$ cat src/rtl/btn_sel_ctrl_pkg.sv
// Shared types and constants for the push-button select path.
package btn_pkg;

  localparam int unsigned NUM_BTN = 3;

  typedef logic [NUM_BTN-1:0] btn_vec_t;

  // Short debounce window used by simulation benches.
  localparam int unsigned DEBOUNCE_SIM = 4;

endpackage

$ cat src/rtl/btn_sel_ctrl_if.sv
// Button-side bus: raw buttons in, debounced level, press pulses and select out.
interface btn_sel_ctrl_if;
  import btn_pkg::*;

  btn_vec_t btn;
  btn_vec_t sel;
  btn_vec_t press;
  btn_vec_t btn_level;

  modport master (output btn, input sel, input press, input btn_level);
  modport slave  (input btn, output sel, output press, output btn_level);

endinterface

$ cat src/rtl/btn_sel_ctrl_debounce.sv
// One-bit 2-FF synchronizer followed by a counter debouncer holding the stable level.
module btn_debounce #(
  parameter int unsigned DEBOUNCE_CYCLES = 1000000
) (
  input  logic clk,
  input  logic rst,
  input  logic btn_i,
  output logic level_o
);

  localparam int unsigned CNT_W = $clog2(DEBOUNCE_CYCLES + 1);

  logic             s1_q, s1_d;
  logic             s2_q, s2_d;
  logic             level_q, level_d;
  logic [CNT_W-1:0] cnt_q, cnt_d;

  always_comb begin
    s1_d    = btn_i;
    s2_d    = s1_q;
    level_d = level_q;
    cnt_d   = '0;
    // Any return to the stable level restarts the window; the count never passes the limit.
    if (s2_q == level_q) begin
      cnt_d = '0;
    end else if (cnt_q == CNT_W'(DEBOUNCE_CYCLES - 1)) begin
      level_d = s2_q;
      cnt_d   = '0;
    end else begin
      cnt_d = cnt_q + CNT_W'(1);
    end
  end

  always_ff @(posedge clk) begin
    if (rst) begin
      s1_q    <= 1'b0;
      s2_q    <= 1'b0;
      level_q <= 1'b0;
      cnt_q   <= '0;
    end else begin
      s1_q    <= s1_d;
      s2_q    <= s2_d;
      level_q <= level_d;
      cnt_q   <= cnt_d;
    end
  end

  assign level_o = level_q;

endmodule

$ cat src/rtl/btn_sel_ctrl.sv
// Debounced push-buttons to registered LED select bus.
// BTN_SEL_ONEHOT_EN: a press loads a one-hot select (highest index wins) instead of toggling.
module btn_sel_ctrl
  import btn_pkg::*;
#(
  parameter int unsigned DEBOUNCE_CYCLES = 1000000
) (
  input  logic           clk,
  input  logic           rst,
  btn_sel_ctrl_if.slave  bus
);

  btn_vec_t level;
  btn_vec_t level_dly_q, level_dly_d;
  btn_vec_t press_q, press_d;
  btn_vec_t sel_q, sel_d;

  for (genvar i = 0; i < NUM_BTN; i++) begin : g_btn
    btn_debounce #(
      .DEBOUNCE_CYCLES(DEBOUNCE_CYCLES)
    ) u_debounce (
      .clk     (clk),
      .rst     (rst),
      .btn_i   (bus.btn[i]),
      .level_o (level[i])
    );
  end

  always_comb begin
    level_dly_d = level;
    press_d     = level & ~level_dly_q;
    sel_d       = sel_q;
`ifdef BTN_SEL_ONEHOT_EN
    // Ascending scan so the highest-index simultaneous press overrides lower ones.
    for (int unsigned i = 0; i < NUM_BTN; i++) begin
      if (press_d[i]) sel_d = btn_vec_t'(1) << i;
    end
`else
    sel_d = sel_q ^ press_d;
`endif
  end

  always_ff @(posedge clk) begin
    if (rst) begin
      level_dly_q <= '0;
      press_q     <= '0;
      sel_q       <= '0;
    end else begin
      level_dly_q <= level_dly_d;
      press_q     <= press_d;
      sel_q       <= sel_d;
    end
  end

  assign bus.btn_level = level;
  assign bus.press     = press_q;
  assign bus.sel       = sel_q;

endmodule

$ cat src/flat_wrapper.sv
// flat-port wrapper written by rule: the top's interface ports become plain ports
module btn_sel_ctrl_flat import btn_pkg::*;
#(
  parameter int unsigned DEBOUNCE_CYCLES = 1000000
)
  (clk, rst, bus_btn, bus_sel, bus_press, bus_btn_level);
  btn_sel_ctrl_if bus_i ();
  input  logic clk;
  input  logic rst;
  input wire logic [$bits(bus_i.btn)-1:0] bus_btn;
  output wire logic [$bits(bus_i.sel)-1:0] bus_sel;
  output wire logic [$bits(bus_i.press)-1:0] bus_press;
  output wire logic [$bits(bus_i.btn_level)-1:0] bus_btn_level;
  assign bus_i.btn = bus_btn;
  assign bus_sel = bus_i.sel;
  assign bus_press = bus_i.press;
  assign bus_btn_level = bus_i.btn_level;
  btn_sel_ctrl #(.DEBOUNCE_CYCLES(DEBOUNCE_CYCLES)) u_core (.clk(clk), .rst(rst), .bus(bus_i));
endmodule
$ cat config.mk
export PLATFORM = ihp-sg13g2
export DESIGN_NAME = btn_sel_ctrl_flat
export DESIGN_NICKNAME = d
export VERILOG_FILES = /design/src/rtl/btn_sel_ctrl_pkg.sv /design/src/rtl/btn_sel_ctrl_if.sv /design/src/rtl/btn_sel_ctrl_debounce.sv /design/src/rtl/btn_sel_ctrl.sv /design/src/flat_wrapper.sv
export SDC_FILE = /design/constraint.sdc
export NUM_CORES = 1
export LEC_CHECK = 0
export ABC_AREA = 1
export ABC_CLOCK_PERIOD_IN_PS = 3500
export BUFFER_PORTS_ARGS = -buffer_cell sg13g2_buf_4
export CELL_PAD_IN_SITES_DETAIL_PLACEMENT = 1
export CELL_PAD_IN_SITES_GLOBAL_PLACEMENT = 2
export CORE_ASPECT_RATIO = 1.4
export CORE_MARGIN = 25
export CORE_UTILIZATION = 44
export CTS_CLUSTER_DIAMETER = 200
export CTS_CLUSTER_SIZE = 7
export DETAILED_ROUTE_END_ITERATION = 10
export PLACE_DENSITY = 0.89
export SKIP_CTS_REPAIR_TIMING = 1
export SLEW_MARGIN = 20
export SYNTH_ARGS = -nofsm -noshare
export SYNTH_HDL_FRONTEND = slang
export SYNTH_HIERARCHICAL = 1
export SYNTH_SLANG_ARGS = --single-unit
$ cat constraint.sdc
create_clock -name clk -period 3.5 [get_ports clk]
set_input_delay 0.35 -clock clk [delete_from_list [all_inputs] [get_ports clk]]
set_output_delay 0.35 -clock clk [all_outputs]
set_load 0.05 [all_outputs]
==> results of run 1 <==
## worst max path at each step
stage,from,end,slack (ns),cells past startpoint
floorplan,u_core/g_btn[0].u_debounce/cnt_q[0]$_SDFF_PP0_,u_core/g_btn[0].u_debounce/cnt_q[19]$_SDFF_PP0_,1.95,11
global placement,u_core/g_btn[1].u_debounce/cnt_q[0]$_SDFF_PP0_,u_core/g_btn[1].u_debounce/cnt_q[19]$_SDFF_PP0_,1.69,11
CTS,u_core/g_btn[0].u_debounce/cnt_q[0]$_SDFF_PP0_,u_core/g_btn[0].u_debounce/cnt_q[19]$_SDFF_PP0_,1.62,11
global route,u_core/g_btn[2].u_debounce/cnt_q[0]$_SDFF_PP0_,u_core/g_btn[2].u_debounce/cnt_q[19]$_SDFF_PP0_,1.41,11
finish,u_core/g_btn[0].u_debounce/cnt_q[0]$_SDFF_PP0_,u_core/g_btn[0].u_debounce/cnt_q[19]$_SDFF_PP0_,1.63,11
detailed placement,u_core/g_btn[1].u_debounce/cnt_q[0]$_SDFF_PP0_,u_core/g_btn[1].u_debounce/cnt_q[17]$_SDFF_PP0_,1.67,11
## per-layer routing
layer	vias up	routed length [um]
Metal2	1068	5850
Metal1	1444	-
Metal5	-	0
Metal3	13	3440
Metal4	0	39
## cells in the mapped netlist (all sizes together)
cell type,number
tiehi,4
nand2b,6
nand3,15
or4,3
nor3,57
dfrbpq,78
inv,58
a21oi,6
and2,6
nand2,30
nor2,72
nand4,6
o21ai,15
buf,3
nor4,3
nor2b,21
## power by group
group | internal [mW] | switching (mW)
sequential | 1.21 | 0.00139
combinational | 0.00585 | 0.0179
clock | 0.685 | 0.284
total | 1.90 | 0.303
## critical path: stages, from the launching register on
cell and delay (ns):
dfrbpq_1 0.20, nand2_2 0.07, nor3_2 0.14, nand4_1 0.21, nor3_2 0.17, nand3_1 0.18, nor3_2 0.16, nand3_1 0.20
nor3_2 0.19, nand2_2 0.09, nand2b_2 0.04, nor2b_2 0.09
## metrics by stage
step	hold slack (ns)	area [sq um]	power, mW	setup WS [ns]	std cells
after floorplan	0.243	6950	1.24	1.95	457
after global placement	0.249	7180	1.25	1.69	475
after detailed placement	0.249	7180	1.25	1.67	475
after CTS	0.200	7940	2.22	1.62	494
after global routing	0.196	7940	2.26	1.41	494
final	0.209	7940	2.21	1.63	494
## final cells by class
type                    instances  share of cell area, %
clock buffers                  17                   9.44
clock inverters                 2                  0.137
inverters                      58                   4.18
multi-input cells             240                   27.8
flip-flops and latches         78                   48.1
tie cells                      78                   7.13
repair buffers                 21                   3.11
## registers in the layout (all words and copies together) (netlist names)
register,count
u_core/g_btn.u_debounce/cnt_q,60
u_core/bus.press,3
u_core/bus.sel,3
u_core/g_btn.u_debounce/level_o,3
u_core/g_btn.u_debounce/s1_q,3
u_core/g_btn.u_debounce/s2_q,3
u_core/level_dly_q,3
## logic make-up after synthesis
family | count (synthesis) | share of synthesized area (%)
buf+inv | 61 | 5.52
compound gates | 21 | 2.97
other cells | 4 | 0.453
simple gates | 219 | 31.5
flops | 78 | 59.6
==> results.md, run 1 <==
- Clk Latency, worst-skew pair: 0.30 ns
- Final period util: 53.3%
- GRT Max-Usage Layer: Metal2
- Reg2reg path depth: 11
- Failing checks: max-fanout violations
- Max Cap Violations: 0
- Actual slew at the worst max-slew pin: 0.201 ns
- LEAKAGE: 382 nW
- Setup slack, reg-to-reg: 1.63 ns
- Unrepaired setup endpoints after global routing: false
- Core area: 14200 sq um
- Crit path arrival time: 2.04 ns
- PwrDens: 278 nW/um^2
- Maximum number of pins on one net before global-route repair: 17
- IR drop worst, VDD: 2310 uV
- Critical path type: register to register
- CP startpoint kind: register
- Rows: 37
- Initial Util: 45.3%
- Crit path time final: 1.87 ns
- Layout cell share with drive strength beyond 1: 14.0%
- Synth top area share: 59.6%
- CTS tree: built
- Total Wirelength: 9.33 mm
- Critical path data required time: 3.67 ns
- Sink Count: 78
- Vias: 2525
- First-pass GRT wire length: 16.1 mm
- GR Util Metal3: 6.66%
- Routed wire per std cell: 18.9 um
- Hold path endpoint: u_core/g_btn[1].u_debounce/s1_q$_SDFF_PP0_
- Max-slew violations: 0
- Sum Neg Setup Slack: 0 ns
- Clk buf depth: 2
- Mapped Area: 6410 sq um
- Flops & latches, synth: 78
- Max FO, Critical Path: 4
- Hpwl dp: 7.25 mm
- Final Skew: 0.0108 ns
- Clk slew on worst S/H paths: 0.03 ns
- Hold Crit Class: input pin to register
- Number of global-route vias before repair: 2735
- IO Count: 14
- Tapcells: 0
- Outcome: finished, violations left
- Antenna violations before repair: 0
- Most frequent cells in the layout: dfrbpq_1 (78), tiehi (78), nor2_1 (69)
- Metal4 usage: 0%
- Reg-to-reg startpoint: u_core/g_btn[0].u_debounce/cnt_q[0]$_SDFF_PP0_
- Reg-to-reg endpoint: u_core/g_btn[0].u_debounce/cnt_q[19]$_SDFF_PP0_
- I/O Buffers: 13
- GRT Metal2 Usage: 13.4%
- Leading area contributor after synthesis: dfrbpq_1
- TritonCTS Buffers: 17
- Multi-input logic area: 2210 sq um
- Worst Hold Depth: 2
- Max Freq: 536 MHz
- Fill cells: 942
- Worst hold start: bus_btn[1]
- CTS root buf: buf_8
- Synth warn: 7
- Die X: 152 um
- Ranking of synthesized cells by area: dfrbpq_1 (60%), nor2_1 (7.8%), nor3_1 (6.4%)
- Die height: 193 um
- Setup crit end kind: register
- Drt first pass iters: 4
- Antenna cells: 0
- Post-DR vias/cell: 5.11
- Die area: 29300 sq um
- Syn avg cell area: 16.7 sq um
- Area Overhead vs Synth: 23.7%
- GRT Util Overall: 4.80%
- Final #Nets: 499
- Post-DRT Antenna Nets: 0
- Yosys cell types: 21
- Fin. Hold Viols: 0
- Final Util: 56.0%
- Grt ovf: 0
- Cells after synthesis: 383
- Worst rel slew slack: 92.0%
- Register area: 3820 sq um
- Drt drc: 0
- Max-fanout violation count: 1
- DR iter-0 viols: 95
- Final Wtd Congestion: 0.463
- Sequential-to-total area share from yosys stat: 59.6%
- Finish-stage setup viols: 0
- H-tree depth: 4
No activity file was read; power rests on OpenSTA's default activity.
==> run 2, diff against run 1 <==
--- a/config.mk
+++ b/config.mk
@@ -6,17 +6,17 @@
 export NUM_CORES = 1
 export LEC_CHECK = 0
 export ABC_AREA = 1
-export ABC_CLOCK_PERIOD_IN_PS = 3500
+export ABC_CLOCK_PERIOD_IN_PS = 1800
 export BUFFER_PORTS_ARGS = -buffer_cell sg13g2_buf_4
 export CELL_PAD_IN_SITES_DETAIL_PLACEMENT = 1
 export CELL_PAD_IN_SITES_GLOBAL_PLACEMENT = 2
 export CORE_ASPECT_RATIO = 1.4
 export CORE_MARGIN = 25
-export CORE_UTILIZATION = 44
+export CORE_UTILIZATION = 41
 export CTS_CLUSTER_DIAMETER = 200
 export CTS_CLUSTER_SIZE = 7
 export DETAILED_ROUTE_END_ITERATION = 10
-export PLACE_DENSITY = 0.89
+export PLACE_DENSITY = 0.84
 export SKIP_CTS_REPAIR_TIMING = 1
 export SLEW_MARGIN = 20
 export SYNTH_ARGS = -nofsm -noshare
==> constraint.sdc (replaced) <==
create_clock -name clk -period 1.8 [get_ports clk]
set_input_delay 0.18 -clock clk [delete_from_list [all_inputs] [get_ports clk]]
set_output_delay 0.18 -clock clk [all_outputs]
set_load 0.05 [all_outputs]
==> run 2 against run 1 <==
The flow still finishes with violations (max-fanout violations). Utilization decreased by 1.7 points. Clock power increased by 94%. Via count increased by 4.7%. Design area increased by 3.3%. Worst hold slack got worse by 0.17 ns. First-iteration DRC count increased by 23%. Maximum frequency increased by 7.1%. Clock skew decreased by 0.0041 ns. Combinational power increased by 95%. Count of clock-buffer cells in the layout unchanged. Final cell count increased by 6.9%. Sequential power increased by 95%. Largest power group unchanged.
==> results.md, run 2 (synthesis gave the netlist of run 1 again) <==
- Die X: 156 um (was 152 um)
- CP startpoint kind: register (unchanged)
- TritonCTS Buffers: 17 (unchanged)
- DR WL Metal3: 3.84 mm (was 3.44 mm)
- LEAKAGE: 419 nW (was 382 nW)
- Slowest stage delay, CP: 0.20 ns (was 0.21 ns)
- Wire length on Metal2: 6.01 mm (was 5.85 mm)
- Rows: 38 (was 37)
- Final Skew: 0.00664 ns (was 0.0108 ns)
- H-tree depth: 4 (unchanged)
- Setup crit end kind: register (unchanged)
- Placed Area: 7230 sq um (was 7180 sq um)
- Max-fanout violation count: 1 (unchanged)
- Core area: 15100 sq um (was 14200 sq um)
- Outcome: finished, violations left (unchanged)
- Max Cap Violations: 0 (unchanged)
- Final Util: 54.3% (was 56.0%)
- Finish-stage setup viols: 0 (unchanged)
- Commonest non-fill, non-tap cell in the layout: tiehi
- Number of flip-flops in the largest register: 60 (unchanged)
- Final period util: 96.8% (was 53.3%)
- Max Freq: 574 MHz (was 536 MHz)
- Total Wirelength: 9.87 mm (was 9.33 mm)
- Number of global-route vias before repair: 2784 (was 2735)
- Clk slew on worst S/H paths: 0.03 ns (about the same)
- Post-DR vias/cell: 5.01 (was 5.11)
- Tapcells: 0 (unchanged)
- Vias: 2643 (was 2525)
- I/O Buffers: 13 (unchanged)
- CTS tree: built (unchanged)
- Worst hold start: bus_btn[2] (was bus_btn[1])
- Reg-to-reg startpoint: u_core/g_btn[0].u_debounce/cnt_q[0]$_SDFF_PP0_ (unchanged)
- Drt first pass iters: 4 (unchanged)
- Reg2reg path depth: 11 (unchanged)
- Crit path time final: 1.74 ns (was 1.87 ns)
- Top reg by flops: u_core/g_btn.u_debounce/cnt_q (unchanged)
- Max-slew violations: 0 (unchanged)
- Most used cell along the critical path: nor3_2 (unchanged)
- Clk buf depth: 2 (unchanged)
- Sink Count: 78 (unchanged)
- Hpwl dp: 7.36 mm (was 7.25 mm)
- Routed wire per std cell: 18.7 um (was 18.9 um)
- Clk Latency, worst-skew pair: 0.30 ns (about the same)
- Hold Crit Class: input pin to register (unchanged)
- Final Instance Area: 8200 sq um (was 7940 sq um)
- Most frequent cells in the layout: tiehi (78), dfrbpq_1 (75), nor2_1 (69) (was dfrbpq_1 (78), tiehi (78), nor2_1 (69))
- Post-DRT Antenna Nets: 0 (unchanged)
- Grt ovf: 0 (unchanged)
- Crit path max-delay family: simple AND/OR/NAND/NOR gates (unchanged)
- Critical path data required time: 1.98 ns (was 3.67 ns)
- CTS root buf: buf_8 (unchanged)
- Fill cells: 1038 (was 942)
- GRT Util Overall: 4.68% (was 4.80%)
- Worst Hold Depth: 2 (unchanged)
- Critical path buffers and inverters: 0 (unchanged)
- Maximum number of pins on one net before global-route repair: 17 (unchanged)
- CP cell instances: nand2_2, nor3_2, nand4_1, nor3_2, nand3_1, nor3_2, nand3_1, nor3_2, nand2_2, nand2b_2, nor2b_2 (unchanged)
- Fin. Hold Viols: 0 (unchanged)
- Slowest CP cell: nand4_1 (unchanged)
- IR drop worst, VDD: 4810 uV (was 2310 uV)
- PwrDens: 522 nW/um^2 (was 278 nW/um^2)
- Crit path arrival time: 1.92 ns (was 2.04 ns)
- Failing checks: max-fanout violations (unchanged)
- Antenna cells: 0 (unchanged)
- Worst rel slew slack: 92.3% (was 92.0%)
- Final #Nets: 533 (was 499)
- Drt drc: 0 (unchanged)
- Placed Cells incl. Taps: 483 (was 475)
- First-pass GRT wire length: 16.2 mm (was 16.1 mm)
- Initial Util: 42.5% (was 45.3%)
- Unrepaired setup endpoints after global routing: true (was false)
- Area Overhead vs Synth: 27.8% (was 23.7%)
- DR iter-0 viols: 117 (was 95)
- Layout cell share with drive strength beyond 1: 14.2% (was 14.0%)
- IO Count: 14 (unchanged)
- Die height: 198 um (was 193 um)
- Final Wtd Congestion: 0.482 (was 0.463)
- Non-filler cells, final: 528 (was 494)
- Max FO, Critical Path: 4 (unchanged)
- Setup slack, reg-to-reg: 0.06 ns (was 1.63 ns)
- Actual slew at the worst max-slew pin: 0.192 ns (was 0.201 ns)
- Antenna violations before repair: 0 (unchanged)
- Hold path endpoint: u_core/g_btn[2].u_debounce/s1_q$_SDFF_PP0_ (was u_core/g_btn[1].u_debounce/s1_q$_SDFF_PP0_)
- Metal4 WL: 26 um (was 39 um)
- Reg-to-reg endpoint: u_core/g_btn[0].u_debounce/cnt_q[19]$_SDFF_PP0_ (unchanged)
- Die area: 30800 sq um (was 29300 sq um)
- Critical path type: register to register (unchanged)
-- run 2: layout make-up --
class                   instances  area [sq um]  share of cell area [%]
inverters                      58           332                    4.05
tie cells                      78           566                    6.90
repair buffers                 55           497                    6.06
clock buffers                  17           749                    9.14
clock inverters                 2          10.9                   0.133
multi-input cells             240          2220                    27.0
flip-flops and latches         78          3830                    46.7
-- run 2: how the worst max path moves through the flow --
stage,from,endpoint,depth (start not counted)
after global placement,u_core/g_btn[0].u_debounce/cnt_q[0]$_SDFF_PP0_,u_core/g_btn[0].u_debounce/cnt_q[19]$_SDFF_PP0_,11
after CTS,u_core/g_btn[1].u_debounce/cnt_q[0]$_SDFF_PP0_,u_core/g_btn[1].u_debounce/cnt_q[19]$_SDFF_PP0_,11
after floorplan,u_core/g_btn[0].u_debounce/cnt_q[0]$_SDFF_PP0_,u_core/g_btn[0].u_debounce/cnt_q[19]$_SDFF_PP0_,11
after global routing,u_core/g_btn[1].u_debounce/cnt_q[1]$_SDFF_PP0_,u_core/g_btn[1].u_debounce/cnt_q[19]$_SDFF_PP0_,12
final,u_core/g_btn[0].u_debounce/cnt_q[0]$_SDFF_PP0_,u_core/g_btn[0].u_debounce/cnt_q[19]$_SDFF_PP0_,11
after detailed placement,u_core/g_btn[1].u_debounce/cnt_q[0]$_SDFF_PP0_,u_core/g_btn[1].u_debounce/cnt_q[19]$_SDFF_PP0_,11
-- run 2: report_power, final --
part	internal, mW	switching (mW)
Sequential	2.36	0.00248
Clock	1.33	0.546
Combinational	0.0116	0.0349
Total	3.70	0.583
-- run 2: per-stage QoR --
step | power (mW) | hold slack, ns | setup slack [ns] | TNS [ns]
2_1_floorplan | 2.41 | 0.233 | 0.251 | 0
5_1_grt | 4.41 | 0.0118 | -0.111 | -0.329
3_5_place_dp | 2.42 | 0.258 | 0.0401 | 0
4_1_cts | 4.32 | 0.0185 | 0.0321 | 0
6_report | 4.28 | 0.0365 | 0.0583 | 0
3_3_place_gp | 2.42 | 0.249 | 0.123 | 0
-- run 2: per-layer routing --
metal   track usage, %  vias up  part of all wire, %
Metal1               -     1510                    -
Metal5               0        -                    0
Metal4               0        0                 0.26
Metal3            6.75        4                   39
Metal2            12.6     1129                   61
==> run 3, diff against run 2 <==
--- a/config.mk
+++ b/config.mk
@@ -16,6 +16,7 @@
 export CTS_CLUSTER_DIAMETER = 200
 export CTS_CLUSTER_SIZE = 7
 export DETAILED_ROUTE_END_ITERATION = 10
+export MAX_ROUTING_LAYER = Metal4
 export PLACE_DENSITY = 0.84
 export SKIP_CTS_REPAIR_TIMING = 1
 export SLEW_MARGIN = 20
==> run 3 against run 2 <==
The run still ends with max-fanout violations unresolved. Combinational power barely moved. Clock skew fell by 0.00070 ns. Critical path depth did not move. Sequential power barely moved. Wire length fell by 0.51%. First-iteration DRC count rose by 5.1%. Final cell count did not move. Flip-flop and latch count did not move. Largest cell class unchanged. Largest power group unchanged.
==> results.md, run 3 (synthesis gave the netlist of run 1 again) <==
- Post-DR vias/cell: 4.99 (was 5.01)
- Clk Latency, worst-skew pair: 0.30 ns (about the same)
- GRT Util Overall: 6.47% (was 4.68%)
- LEAKAGE: 418 nW (was 419 nW)
- Post-DRT Antenna Nets: 0 (unchanged)
- Antenna cells: 0 (unchanged)
- Placed Cells incl. Taps: 483 (unchanged)
- Grt ovf: 0 (unchanged)
- Net Switching: 581 uW (was 583 uW)
- Final Wtd Congestion: 0.592 (was 0.482)
- Final Util: 54.3% (about the same)
- Placed Area: 7230 sq um (unchanged)
- DR WL Metal3: 3.81 mm (was 3.84 mm)
- Clk buf depth: 2 (unchanged)
- Slowest stage delay, CP: 0.20 ns (about the same)
- Rows: 38 (unchanged)
- Net Sw Frac: 13.6% (about the same)
- Drt drc: 0 (unchanged)
- Final Instance Area: 8200 sq um (about the same)
- CTS root buf: buf_8 (unchanged)
- Worst hold start: bus_btn[1] (was bus_btn[2])
- Slowest CP cell: nand4_1 (unchanged)
- Max-slew violations: 0 (unchanged)
- TritonCTS Buffers: 17 (unchanged)
- Commonest non-fill, non-tap cell in the layout: tiehi (unchanged)
- Wire length on Metal2: 5.96 mm (was 6.01 mm)
- PwrDens: 522 nW/um^2 (about the same)
- Power share of the combinational group: 1.1% (about the same)
- Die height: 198 um (unchanged)
- IR drop worst, VDD: 4820 uV (was 4810 uV)
- CP cell instances: nand2_2, nor3_2, nand4_1, nor3_2, nand3_1, nor3_2, nand3_1, nor3_2, nand2_2, nand2b_2, nor2b_2 (unchanged)
- Critical path type: register to register (unchanged)
- Worst hold margin: 0.0376 ns (was 0.0365 ns)
- First-pass GRT wire length: 16.3 mm (was 16.2 mm)
- Initial Util: 42.5% (unchanged)
- Clk slew on worst S/H paths: 0.03 ns (about the same)
- Vias: 2635 (was 2643)
- CTS tree: built (unchanged)
- Antenna violations before repair: 0 (unchanged)
- Total Wirelength: 9.82 mm (was 9.87 mm)
- Internal: 3.70 mW (about the same)
- Layout cell share with drive strength beyond 1: 14.4% (was 14.2%)
- Actual slew at the worst max-slew pin: 0.187 ns (was 0.192 ns)
- Max-fanout violation count: 1 (unchanged)
- H-tree depth: 4 (unchanged)
- Most frequent cells in the layout: tiehi (78), dfrbpq_1 (75), nor2_1 (69) (unchanged)
- Reg-to-reg startpoint: u_core/g_btn[0].u_debounce/cnt_q[0]$_SDFF_PP0_ (unchanged)
- Non-filler cells, final: 528 (unchanged)
- Final Skew: 0.00594 ns (was 0.00664 ns)
- Maximum number of pins on one net before global-route repair: 17 (unchanged)
- Outcome: finished, violations left (unchanged)
- Finish-stage setup viols: 0 (unchanged)
- Die area: 30800 sq um (unchanged)
- Core area: 15100 sq um (unchanged)
- Max Freq: 572 MHz (was 574 MHz)
- Die X: 156 um (unchanged)
- Critical path data required time: 1.98 ns (about the same)
- Tapcells: 0 (unchanged)
- Drt first pass iters: 4 (unchanged)
- Area Overhead vs Synth: 27.9% (was 27.8%)
- Max Cap Violations: 0 (unchanged)
- Failing checks: max-fanout violations (unchanged)
- Sink Count: 78 (unchanged)
- I/O Buffers: 13 (unchanged)
- Place WS: 0.0401 ns (unchanged)
- Fin. Hold Viols: 0 (unchanged)
- Routed wire per std cell: 18.6 um (was 18.7 um)
- Number of global-route vias before repair: 2783 (was 2784)
- Worst Setup SP: u_core/g_btn[0].u_debounce/cnt_q[0]$_SDFF_PP0_ (unchanged)
- Worst rel slew slack: 92.6% (was 92.3%)
- Max FO, Critical Path: 4 (unchanged)
- Fill cells: 1040 (was 1038)
- Crit path arrival time: 1.93 ns (was 1.92 ns)
- Final #Nets: 533 (unchanged)
- Setup crit end kind: register (unchanged)
- Unrepaired setup endpoints after global routing: true (unchanged)
- Clock power share: 43.8% (about the same)
- DR iter-0 viols: 123 (was 117)
- Most used cell along the critical path: nor3_2 (unchanged)
- Final setup margin: 0.0508 ns (was 0.0583 ns)
- Hold Crit Class: input pin to register (unchanged)
- CP startpoint kind: register (unchanged)
- Metal4 WL: 59 um (was 26 um)
- Hpwl dp: 7.36 mm (unchanged)
- Crit path time final: 1.75 ns (was 1.74 ns)
- Sequential power share: 55.1% (about the same)
- Final period util: 97.2% (was 96.8%)
- Number of flip-flops in the largest register: 60 (unchanged)
- Top reg by flops: u_core/g_btn.u_debounce/cnt_q (unchanged)
- IO Count: 14 (unchanged)
-- run 3: per-layer routing --
| metal | vias up | part of all wire (%) | GRT usage (%) |
|---|---|---|---|
| Metal5 | - | 0 | - |
| Metal4 | 0 | 0.60 | 0 |
| Metal3 | 12 | 39 | 6.73 |
| Metal2 | 1113 | 61 | 12.6 |
| Metal1 | 1510 | - | - |
-- run 3: cell type report --
class	count	area [sq um]	area share, %
Inverter	58	334	4.07
Timing Repair Buffer	55	497	6.06
Clock inverter	2	10.9	0.133
Clock buffer	17	749	9.14
Tie cell	78	566	6.90
Sequential cell	78	3830	46.7
Multi-Input combinational cell	240	2220	27.0
-- run 3: through the flow --
step,power [mW],TNS [ns]
2_1_floorplan,2.41,0
3_3_place_gp,2.42,0
3_5_place_dp,2.42,0
4_1_cts,4.32,0
5_1_grt,4.41,-0.359
6_report,4.28,0
-- run 3: critical path: cells and delay by family, from the launching register on --
family | cells | cell delay (ns)
AND/OR/NAND/NOR | 11 | 1.44
flip-flops | 1 | 0.19
-- run 3: path summary, 6_finish.rpt --
check,endpoint,slack [ns],depth (start not counted)
max reg2reg,u_core/g_btn[0].u_debounce/cnt_q[19]$_SDFF_PP0_,0.05,11
max,u_core/g_btn[0].u_debounce/cnt_q[19]$_SDFF_PP0_,0.05,11
min reg2reg,u_core/g_btn[1].u_debounce/s2_q$_SDFF_PP0_,0.26,1
min,u_core/g_btn[1].u_debounce/s1_q$_SDFF_PP0_,0.04,2
-- run 3: power groups by stage --
stage               sequential (mW)  combinational [mW]  clock [mW]
global placement               2.38              0.0427           0
detailed placement             2.38              0.0432           0
finish                         2.36              0.0466        1.87
CTS                            2.36              0.0436        1.92
floorplan                      2.38              0.0296           0
global route                   2.36              0.0545        2.00
